[config.mk]
export PLATFORM = asap7
export DESIGN_NAME = pwm_breath_sequencer
export DESIGN_NICKNAME = d
export VERILOG_FILES = /design/src/rtl/pwm_breath_sequencer.sv
export SDC_FILE = /design/constraint.sdc
export NUM_CORES = 1
export LEC_CHECK = 0
export CORE_ASPECT_RATIO = 1.25
export CORE_MARGIN = 0.5
export CORE_UTILIZATION = 35
export CORNER = BC
export CTS_CLUSTER_SIZE = 24
export DETAILED_ROUTE_END_ITERATION = 7
export DONT_BUFFER_PORTS = 1
export PLACE_DENSITY = 0.53
export SYNTH_ARGS = -nofsm -noshare
export SYNTH_HDL_FRONTEND = slang
export SYNTH_SLANG_ARGS = --single-unit
[constraint.sdc]
# times in ps, capacitances in fF
create_clock -name clk -period 623 [get_ports clk]
set_input_delay 93.45 -clock clk [delete_from_list [all_inputs] [get_ports clk]]
set_output_delay 93.45 -clock clk [all_outputs]
set_load 1 [all_outputs]
[src/rtl/pwm_breath_sequencer.sv]
// Chasing "breath" PWM sequencer for an 8-LED bank: ramps one LED up, holds, ramps down, then moves on.
// Optional PWM_TRAIL_EN keeps the previously breathed LED glowing at a quarter of the peak duty.
module pwm_breath_sequencer #(
    parameter int CNT_W        = 8,
    parameter int STEP_DIV     = 4,
    parameter int HOLD_PERIODS = 16
) (
    input  logic             clk,
    input  logic             rst,
    input  logic             en,
    input  logic             dir,
    input  logic [CNT_W-1:0] duty_max,
    output logic [7:0]       led,
    output logic [2:0]       active_idx,
    output logic             busy,
    output logic             period_tick
);

    localparam logic [2:0] S_IDLE = 3'd0;
    localparam logic [2:0] S_RISE = 3'd1;
    localparam logic [2:0] S_HOLD = 3'd2;
    localparam logic [2:0] S_FALL = 3'd3;
    localparam logic [2:0] S_NEXT = 3'd4;

    localparam int STEP_W = $clog2(STEP_DIV + 1);
    localparam int HOLD_W = $clog2(HOLD_PERIODS + 1);
    localparam logic [CNT_W-1:0]  CNT_LAST  = '1;
    localparam logic [STEP_W-1:0] STEP_LAST = STEP_W'(STEP_DIV - 1);
    localparam logic [HOLD_W-1:0] HOLD_LAST = HOLD_W'(HOLD_PERIODS - 1);

    logic [CNT_W-1:0]  cnt;
    logic [CNT_W-1:0]  duty;
    logic [CNT_W-1:0]  duty_nxt;
    logic [CNT_W-1:0]  duty_lim;
    logic [2:0]        state;
    logic [2:0]        state_nxt;
    logic [STEP_W-1:0] step_cnt;
    logic [HOLD_W-1:0] hold_cnt;
    logic              step_tick;
    logic [7:0]        led_nxt;

    function automatic logic [CNT_W-1:0] duty_inc_sat(input logic [CNT_W-1:0] d,
                                                      input logic [CNT_W-1:0] lim);
        return (d < lim) ? d + CNT_W'(1) : d;
    endfunction

    function automatic logic [CNT_W-1:0] duty_dec_sat(input logic [CNT_W-1:0] d);
        return (d != '0) ? d - CNT_W'(1) : '0;
    endfunction

    assign period_tick = (cnt == CNT_LAST);
    assign step_tick   = period_tick && (step_cnt == STEP_LAST);

    always_comb begin
        state_nxt = state;
        duty_nxt  = duty;
        case (state)
            S_IDLE: begin
                duty_nxt = '0;
                if (en) state_nxt = S_RISE;
            end
            S_RISE: begin
                // The peak test happens on the step boundary, so duty_lim = 0 still waits one step.
                if (!en) begin
                    state_nxt = S_FALL;
                end else if (step_tick) begin
                    if (duty == duty_lim) state_nxt = S_HOLD;
                    else                  duty_nxt  = duty_inc_sat(duty, duty_lim);
                end
            end
            S_HOLD: begin
                if (!en || (period_tick && hold_cnt == HOLD_LAST)) state_nxt = S_FALL;
            end
            S_FALL: begin
                if (duty == '0)     state_nxt = S_NEXT;
                else if (step_tick) duty_nxt  = duty_dec_sat(duty);
            end
            S_NEXT: begin
                state_nxt = en ? S_RISE : S_IDLE;
            end
            default: begin
                state_nxt = S_IDLE;
                duty_nxt  = '0;
            end
        endcase
    end

`ifdef PWM_TRAIL_EN
    logic [2:0]       trail_idx;
    logic             trail_vld;
    logic             trail_on;
    logic [CNT_W-1:0] trail_duty;

    assign trail_on   = trail_vld && (state == S_RISE || state == S_HOLD || state == S_FALL);
    assign trail_duty = duty_lim >> 2;

    always_ff @(posedge clk or posedge rst) begin
        if (rst) begin
            trail_idx <= 3'd0;
            trail_vld <= 1'b0;
        end else if (state == S_NEXT) begin
            trail_idx <= active_idx;
            trail_vld <= 1'b1;
        end
    end

    always_comb begin
        led_nxt = (cnt < duty) ? (8'b1 << active_idx) : 8'b0;
        if (trail_on && (cnt < trail_duty)) led_nxt = led_nxt | (8'b1 << trail_idx);
    end
`else
    always_comb begin
        led_nxt = (cnt < duty) ? (8'b1 << active_idx) : 8'b0;
    end
`endif

    // Control state: counters, FSM, LED register
    always_ff @(posedge clk or posedge rst) begin
        if (rst) begin
            cnt        <= '0;
            state      <= S_IDLE;
            duty       <= '0;
            step_cnt   <= '0;
            hold_cnt   <= '0;
            active_idx <= 3'd0;
            busy       <= 1'b0;
            led        <= 8'b0;
        end else begin
            cnt   <= cnt + CNT_W'(1);
            state <= state_nxt;
            duty  <= duty_nxt;
            busy  <= (state_nxt != S_IDLE);
            led   <= led_nxt;

            if (state_nxt != state)
                step_cnt <= '0;
            else if ((state == S_RISE || state == S_FALL) && period_tick)
                step_cnt <= step_tick ? '0 : step_cnt + STEP_W'(1);

            if (state_nxt != state)
                hold_cnt <= '0;
            else if (state == S_HOLD && period_tick)
                hold_cnt <= hold_cnt + HOLD_W'(1);

            if (state == S_NEXT)
                active_idx <= dir ? active_idx - 3'd1 : active_idx + 3'd1;
        end
    end

    // Peak duty is latched only when a breath starts
    always_ff @(posedge clk) begin
        if (state_nxt == S_RISE && state != S_RISE) duty_lim <= duty_max;
    end

endmodule

Yosys cells after proc, flatten, opt, wreduce, memory -nomap -nowiden
Cells that the tools add are included.
- register bits after elaboration: 47
- input bits: 12
- word-level logic and storage cells: 76
- add/sub/neg operators: 7
- order comparisons: 2
- eq/ne operators: 17
- shift operators: 1
- mux-type cells: 23
- bitwise gates (word level): 1
- reductions and logical operators: 16
- operator list (cell ; count):
    two-way mux 8 bit ; 8
    two-way mux 3 bit ; 10
    one-hot mux 8 bit (3 select lines) ; 1
    adder 8 x 1 -> 8 bit, second input constant ; 2
    less-than comparator 8 bit ; 2
    one-hot mux 3 bit (5 select lines) ; 1
    != test 2 bit, second input constant ; 6
    two-way mux 5 bit ; 2
    equality test 3 x 2 -> 1 bit, second input constant ; 3
    equality test 8 bit ; 1
    equality test 8 bit, second input constant ; 1
    zero test 8 bit ; 1
    nonzero test 8 bit ; 1
    << shifter 1 x 3 -> 8 bit, first input constant ; 1
    subtractor 8 x 1 -> 8 bit, second input constant ; 1
    AND reduction 7 bit ; 1
    adder 3 x 1 -> 3 bit, second input constant ; 2
    equality test 3 x 1 -> 1 bit, second input constant ; 2
    adder 5 x 1 -> 5 bit, second input constant ; 1
    equality test 5 x 4 -> 1 bit, second input constant ; 1
    logical AND 1 bit ; 5
    nonzero test 2 bit ; 2
    equality test 3 bit, second input constant ; 1
    zero test 3 bit ; 1
    other kinds (9) ; 10

Logic depth before layout (Yosys ltp)
Gate-level depths: netlist of the first run.
- word-level depth: 7
- mapped depth: 9

Least setup slack after synthesis of the first run
OpenSTA, ideal clock, no wires.
- kind: reg-to-reg
- from: register cnt[1]
- to: register step_cnt[2]
- library setup time: 5.9 ps
- data arrival time: 264.0 ps
- required time: 617.1 ps
- slack: 353.1 ps
- cell stages (with the launch flop): 9
- buffers on the path: 1
- clock period less this slack: 269.9 ps
- path through: DFFASRHQNx1 > OR5x2 > OR4x1 > BUFx6f > OR5x1 > OR2x2 > OA21x2 > AND2x4 > OA211x2
- word-level cells in the longest chain between the ends: 7
- ends and longest elaborated chain (item ; RTL line ; source):
    start, declared ; 31 ; logic [CNT_W-1:0] cnt;
    start signal, assigned ; 129 ; cnt <= cnt + CNT_W'(1);
    equality test 8 bit * ; 51 ; assign period_tick = (cnt == CNT_LAST);
    logical AND 1 bit, on equally long branches ; 52, 72 ;
    two-way mux 3 bit or logical OR 1 bit (tied branches) ; 66, 72 ;
    two-way mux 3 bit, on equally long branches ; 64, 72 ;
    one-hot mux 3 bit (5 select lines) ; 57 ; case (state)
    != test 3 bit ; 135 ; if (state_nxt != state)
    two-way mux 3 bit or nonzero test 2 bit (tied branches) ; - ;
    end signal, assigned ; 138 ; step_cnt <= step_tick ? '0 : step_cnt + STEP_W'(1);
    end, declared ; 37 ; logic [STEP_W-1:0] step_cnt;
Mark *: on every way between the ends. The rest lies on a longest branch, timed or not. The select of a mux whose other input is x is not followed.
A chain may end at the register's enable or synchronous reset.

Final worst setup path of the first run
- from: register cnt[1]
- to: output period_tick
- word-level cells in the longest chain between the ends: 1
- ends and longest elaborated chain (item ; RTL line ; source):
    equality test 8 bit ; 51 ;
    end, declared ; 16 ; output logic period_tick
Every way passes these cells.

==> summary.txt, run 1 <==
initial core utilization = 35.5%
ys async rst share = 83.0%
outcome = completed
clock latency on the worst-skew pair = 45 ps
gr usage total = 6.64%
combinational share of power = 53.6%
min Tclk post-route = 312 ps
Arrival @ worst endpoint = 219 ps
Hold Slack = 42.3 ps
Setup crit end kind = primary output
critical path launch point type = flip-flop
Post-CTS Hold Fix Bufs = 0
kind of critical path = flip-flop to primary output
Levels on crit path = 3
Slew Limit Headroom = 23.2%
CORE AREA = 114 µm²
Leakage = 21.8 nW
Yosys top cell area share = 36.6%
routed vias = 2645
wire length per cell = 1.77 µm
Reg2Reg Launch Point = cnt[1]
Max Slew Vio Count = 0
Synth cell types = 39
vias in the first global route = 2380
CP required = 530 ps
cell taking the most area after synthesis = DFFASRHQNx1
grt M2 use = 15.0%
aggregate negative setup slack = 0 ps
# port buffers = 0
Peak supply drop = 2570 µV
CP max stage cell = DFFASRHQNx1
WL final = 714 µm
die height = 13.0 µm
Clk pwr share = 12.4%
Netlist Area Pre-Place = 40.3 µm²
routing usage on M4 = 1.66%
1st-pass router iterations = 4
cell count after synthesis = 285
reg2reg path depth = 7
area delta synth->final = 9.32%
clk sink count = 47
Final period util = 50.1%
I/O pins = 25
ys flop type = DFFASRHQNx1
Psw = 0.000225 W
CP startpoint = cnt[1]
final core utilization = 38.8%
gr ovfl total = 0
Max-Cap Viols = 0
Initial DRC Count = 61
Hold Vio Cnt, Final = 0
Nets = 327
Yosys reg bits = 47
GR Util M3 = 13.8%
worst reg2reg endpoint = step_cnt[2]
reg-to-reg slack, setup = 331 ps
first-pass GRT wire length = 1150 µm
Worst Tran Pin Value = 246 ps
Crit path max-delay family = simple AND/OR/NAND/NOR gates
Via-to-Cell Ratio = 6.55
# Post-CTS Setup Buffers = 0
number of remaining DRC errors = 0
Num CTS Buffers = 5
Antenna diodes = 0
worst path bufs/invs = 1
sequential share of the synthesized area = 42.4%
crit path max fanout = 10
die width = 10.6 µm
unrepaired setup endpoints after global routing = no
Worst Hold Class = flip-flop to flip-flop
H-tree depth = 2
antenna-violating nets left = 0
Seq pwr share = 33.9%
Reg clk slew, reported paths = 22 ps
Most Crowded Layer GR = M2
syn_area_per_cell = 0.142 µm²
PostCTS Resize Cnt = 0
PwrDens = 12000 nW/µm²
last element of the critical path = period_tick
critical path's largest stage delay = 57 ps
clock root cell = BUFx4
TritonCTS clock tree = built
Die Area = 138 µm²
maximum buffer depth of the clock tree = 2
Sw Share = 42.6%
share of layout cells above drive strength 1 = 25.6%
num rows = 44
synth warn = 1
Clock Skew = 2.91 ps
P_int = 0.000303 W
HPWL after DPL = 511 µm
final setup vio count = 0
crit path cell chain = OR5x2 -> OR4x1 -> INVx1
Peak Freq = 3200 MHz
largest net degree at the start of global routing = 40
GPL Wtd Cong = 0.538
Area contributors post-synth = DFFASRHQNx1 37%, XOR2x2 6.4%, DFFHQNx1 5.8%
-- cells in the mapped netlist (2+ instances only) --
master and count:
AND2x2 11, AND3x1 21, AND4x1 3, AO21x1 20
AO221x1 6, AO222x2 2, AO22x1 7, AO32x1 3
BUFx2 12, BUFx6f 2, DFFASRHQNx1 39, DFFHQNx1 8
INVx1 34, MAJx2 2, NAND2x1 10, NOR2x1 16
OA211x2 6, OA21x2 9, OA22x2 2, OAI21x1 6
OAI22x1 2, OR2x2 12, OR3x1 11, OR3x4 3
OR4x1 6, OR5x1 2, XNOR2x2 3, XOR2x2 16
-- cell type report --
type	count	area (µm²)
fill	582	69.4
multi-input combinational	188	20.4
sequential	47	17.1
tap	88	2.57
tie	39	1.71
inverter	34	1.49
clock buffer	5	0.510
clock inverter	3	0.277
-- per-layer routing --
| metal | wire [µm] | up-vias |
|---|---|---|
| M5 | 17 | 0 |
| M7 | 0 | - |
| M4 | 41 | 13 |
| M6 | 0 | 0 |
| M2 | 291 | 1513 |
| M1 | - | 1005 |
| M3 | 363 | 114 |
-- registers in the layout, summed over array words and instances (netlist names) --
register	count
duty_lim	8
active_idx	3
state	3
cnt	8
step_cnt	3
hold_cnt	5
led	8
busy	1
duty	8
-- power groups by stage --
stage          registers, W  clock network, W  logic, W
2_1_floorplan      0.000156                 0  0.000296
3_3_place_gp       0.000183                 0  0.000282
3_5_place_dp       0.000183                 0  0.000283
4_1_cts            0.000180         0.0000667  0.000283
5_1_grt            0.000183         0.0000702  0.000297
6_report           0.000179         0.0000656  0.000283
-- worst min-delay path by stage --
stage	slack, ps	depth (start not counted)	end	from
after floorplan	42	0	cnt[0]	cnt[0]
after global placement	45	0	cnt[0]	cnt[0]
after detailed placement	45	0	cnt[0]	cnt[0]
after CTS	42	0	cnt[0]	cnt[0]
after global routing	44	0	cnt[0]	cnt[0]
final	42	0	cnt[0]	cnt[0]
-- through the flow --
step | std cells | total power (W) | setup slack [ps] | cell area (µm²)
5_1_grt | 404 | 0.000550 | 303 | 44.1
6_report | 404 | 0.000528 | 311 | 44.1
3_5_place_dp | 396 | 0.000465 | 335 | 43.3
3_3_place_gp | 396 | 0.000465 | 338 | 43.3
2_1_floorplan | 323 | 0.000452 | 353 | 42.0
4_1_cts | 404 | 0.000530 | 310 | 44.1
-- cell families after synthesis --
group	share of synthesized area (%)
simple gates	22.9
compound gates	19.5
buf+inv	6.79
flops	42.4
xor+xnor	7.55
fa+ha+maj	0.651
other cells	0.108
-- cell usage in the layout, fill, tap and decap left out, types with 3 or more instances in the layout --
master       synthesis  final
AND3x1              21     21
XNOR2x2              3      3
DFFASRHQNx1         39     39
AO22x1               7      7
AO21x1              20     20
OR4x1                6      6
OR3x4                3      3
TIEHIx1              1     39
OR2x2               12     12
OR3x1               11     11
AO32x1               3      3
NAND2x1             10     10
OA211x2              6      6
INVx1               34     34
AND2x2              11     11
NOR2x1              16     16
BUFx4                0      5
DFFHQNx1             8      8
OA21x2               9      9
XOR2x2              16     16
AO221x1              6      6
OAI21x1              6      6
AND4x1               3      3
Note: power is estimated with default switching activity, not from simulation.
==> run 2, diff against run 1 <==
Settings changed: ABC_AREA set to 1.
Clock period 623 ps to 290 ps, I/O delays scaled along.
==> run 2 against run 1 <==
Count of clock-buffer cells in the layout unchanged. Sequential power up 95%. Die area up 14%. Global-route usage down 0.33 points. Cell area up 18%. Largest power group unchanged. Clock skew up 1.2 ps. Via count up 6.5%. Critical path depth up 6. Critical endpoint is now duty[6]. Combinational power rose to 2.6 times the previous value. First-iteration DRC count down 52%. Cell count up 21%. Non-clock buffer count up 17.
==> summary.txt, run 2 <==
outcome = completed
WL M3 = 399 µm
Max Slew Vio Count = 0
Most Crowded Layer GR = M2
commonest cells in the netlist = 53 x INVx1, 44 x NAND2x1, 39 x DFFASRHQNx1
CORE AREA = 130 µm²
gr ovfl total = 0
WL final = 766 µm
Crit path max-delay family = simple AND/OR/NAND/NOR gates
kind of critical path = flip-flop to flip-flop
GR Util M3 = 13.3%
CP max stage cell = DFFASRHQNx1
worst path bufs/invs = 1
Setup crit end kind = flip-flop
Slew Limit Headroom = 68.8%
I/O pins = 25
vias in the first global route = 2651
share of layout cells above drive strength 1 = 22.5%
Reg2Reg Launch Point = duty[0]
first-pass GRT wire length = 1240 µm
ys async rst share = 83.0%
num rows = 47
cell count after synthesis = 343
# Post-CTS Setup Buffers = 0
routed vias = 2816
Worst Hold Class = input port to async pin
Clock Skew = 4.08 ps
syn_area_per_cell = 0.136 µm²
Worst Tran Pin Value = 99.9 ps
PwrDens = 23300 nW/µm²
Nets = 406
Reg clk slew, reported paths = 22 ps
Max-Cap Viols = 0
area delta synth->final = 11.7%
HPWL after DPL = 608 µm
number of remaining DRC errors = 0
crit path cell chain = NAND2x2 -> NOR2x2 -> NAND3x2 -> NOR2x2 -> AOI21x1 -> INVx1 -> OAI21x1 -> NAND2x1 -> NAND2x1
GPL Wtd Cong = 0.532
maximum buffer depth of the clock tree = 2
Netlist Area Pre-Place = 46.7 µm²
TritonCTS clock tree = built
Arrival @ worst endpoint = 275 ps
clk sink count = 47
Initial DRC Count = 29
Yosys top cell area share = 31.6%
H-tree depth = 2
routing usage on M4 = 1.70%
initial core utilization = 35.9%
die width = 11.3 µm
cell taking the most area after synthesis = DFFASRHQNx1
min Tclk post-route = 244 ps
wire length per cell = 1.57 µm
critical path launch point type = flip-flop
Area contributors post-synth = DFFASRHQNx1 32%, NAND2x1 8.2%, XOR2x2 6.5%
Synth cell types = 33
grt M2 use = 14.0%
CP required = 321 ps
Yosys reg bits = 47
Num CTS Buffers = 5
Die Area = 158 µm²
aggregate negative setup slack = 0 ps
Leakage = 27.0 nW
crit path max fanout = 7
gr usage total = 6.32%
PostCTS Resize Cnt = 0
die height = 13.9 µm
Levels on crit path = 9
clock root cell = BUFx4
sequential share of the synthesized area = 36.6%
Hold Slack = 5.74 ps
antenna-violating nets left = 0
Antenna diodes = 0
Peak supply drop = 6510 µV
unrepaired setup endpoints after global routing = no
ys flop type = DFFASRHQNx1
Final period util = 84.0%
largest net degree at the start of global routing = 25
most common cell after layout, fill and taps aside = INVx1
synth warn = 1
M4 Wirelength = 51 µm
1st-pass router iterations = 3
final setup vio count = 0
critical path's largest stage delay = 64 ps
Hold Vio Cnt, Final = 0
clock latency on the worst-skew pair = 45 ps
Via-to-Cell Ratio = 5.76
M2 Routed Length = 302 µm
most common cell in the netlist = INVx1
reg2reg path depth = 9
# port buffers = 0
most frequent cells in the layout = 53 x INVx1, 44 x NAND2x1, 39 x DFFASRHQNx1, 39 x TIEHIx1, 32 x NOR2x1
CP startpoint = duty[0]
Peak Freq = 4100 MHz
fillers = 653
## run 2: cell count changes after synthesis, sizes merged, moves of 12 or more
cell   delta
NOR2     +20
OR3      -12
OAI21    +20
NAND2    +37
INV      +22
## run 2: logic make-up (layout without fill, tap and decap cells)
| logic type | count (synthesis) | after routing | synth area share, % |
|---|---|---|---|
| AO/OA/AOI/OAI | 61 | 61 | 14.7 |
| XOR/XNOR | 31 | 31 | 10.6 |
| adder cells (fa/ha/maj) | 5 | 5 | 1.40 |
| buffers and inverters | 67 | 81 | 7.99 |
| flip-flops | 47 | 47 | 36.6 |
| other | 1 | 39 | 0.0936 |
| AND/OR/NAND/NOR | 131 | 131 | 28.6 |
## run 2: worst reg2reg max path: stages (launching register included)
cell	delay, ps
DFFASRHQNx1	64
NAND2x2	23
NOR2x2	15
NAND3x2	18
NOR2x2	20
AOI21x1	18
INVx1	32
OAI21x1	20
NAND2x1	9
NAND2x1	12
## run 2: metrics by stage
step           utilization, %  std cells  instance area (µm²)  total power (W)  worst slack [ps]
6_report                 40.1        489                 52.2          0.00121              46.3
2_1_floorplan               -        381                 48.4          0.00102              63.2
4_1_cts                  40.1        489                 52.2          0.00122              48.3
5_1_grt                  40.1        489                 52.2          0.00126              37.3
3_3_place_gp             39.0        473                 50.8          0.00108              51.4
3_5_place_dp             39.0        473                 50.8          0.00108              50.4
## run 2: layout make-up
type                    instances  area (µm²)  area share, %
clock buffers                   5       0.510          0.978
repair buffers                 17        1.37           2.63
flip-flops and latches         47        17.1           32.8
clock inverters                 3       0.277          0.531
inverters                      56        2.62           5.03
tie cells                      39        1.71           3.27
multi-input cells             228        25.8           49.5
well taps                      94        2.74           5.25
## run 2: worst paths after layout
kind                                     to  slack [ps]
worst max register to register      duty[6]          46
min in group clk                       busy           8
worst min register to register       cnt[0]          43
worst max-delay path                duty[6]          46
max in group asynchronous            cnt[2]         215
worst min-delay path            step_cnt[2]           6
## run 2: power breakdown
part           internal (W)  switching [W]  leakage (nW)
logic              0.000291       0.000436          21.0
clock network     0.0000490      0.0000881         0.593
registers          0.000267      0.0000822          5.36
total              0.000607       0.000606          27.0
## run 2: per-layer routing
metal	vias up	share of wire, %
M7	-	0
M6	0	0
M5	0	1.7
M4	10	6.7
M3	80	52
M2	1587	39
M1	1139	-
## run 2: repair_timing
action / in CTS / in global routing
hold buffers: 8 / 0
endpoints found under the setup margin: 0 / 0
endpoints found under the hold margin: 8 / 0
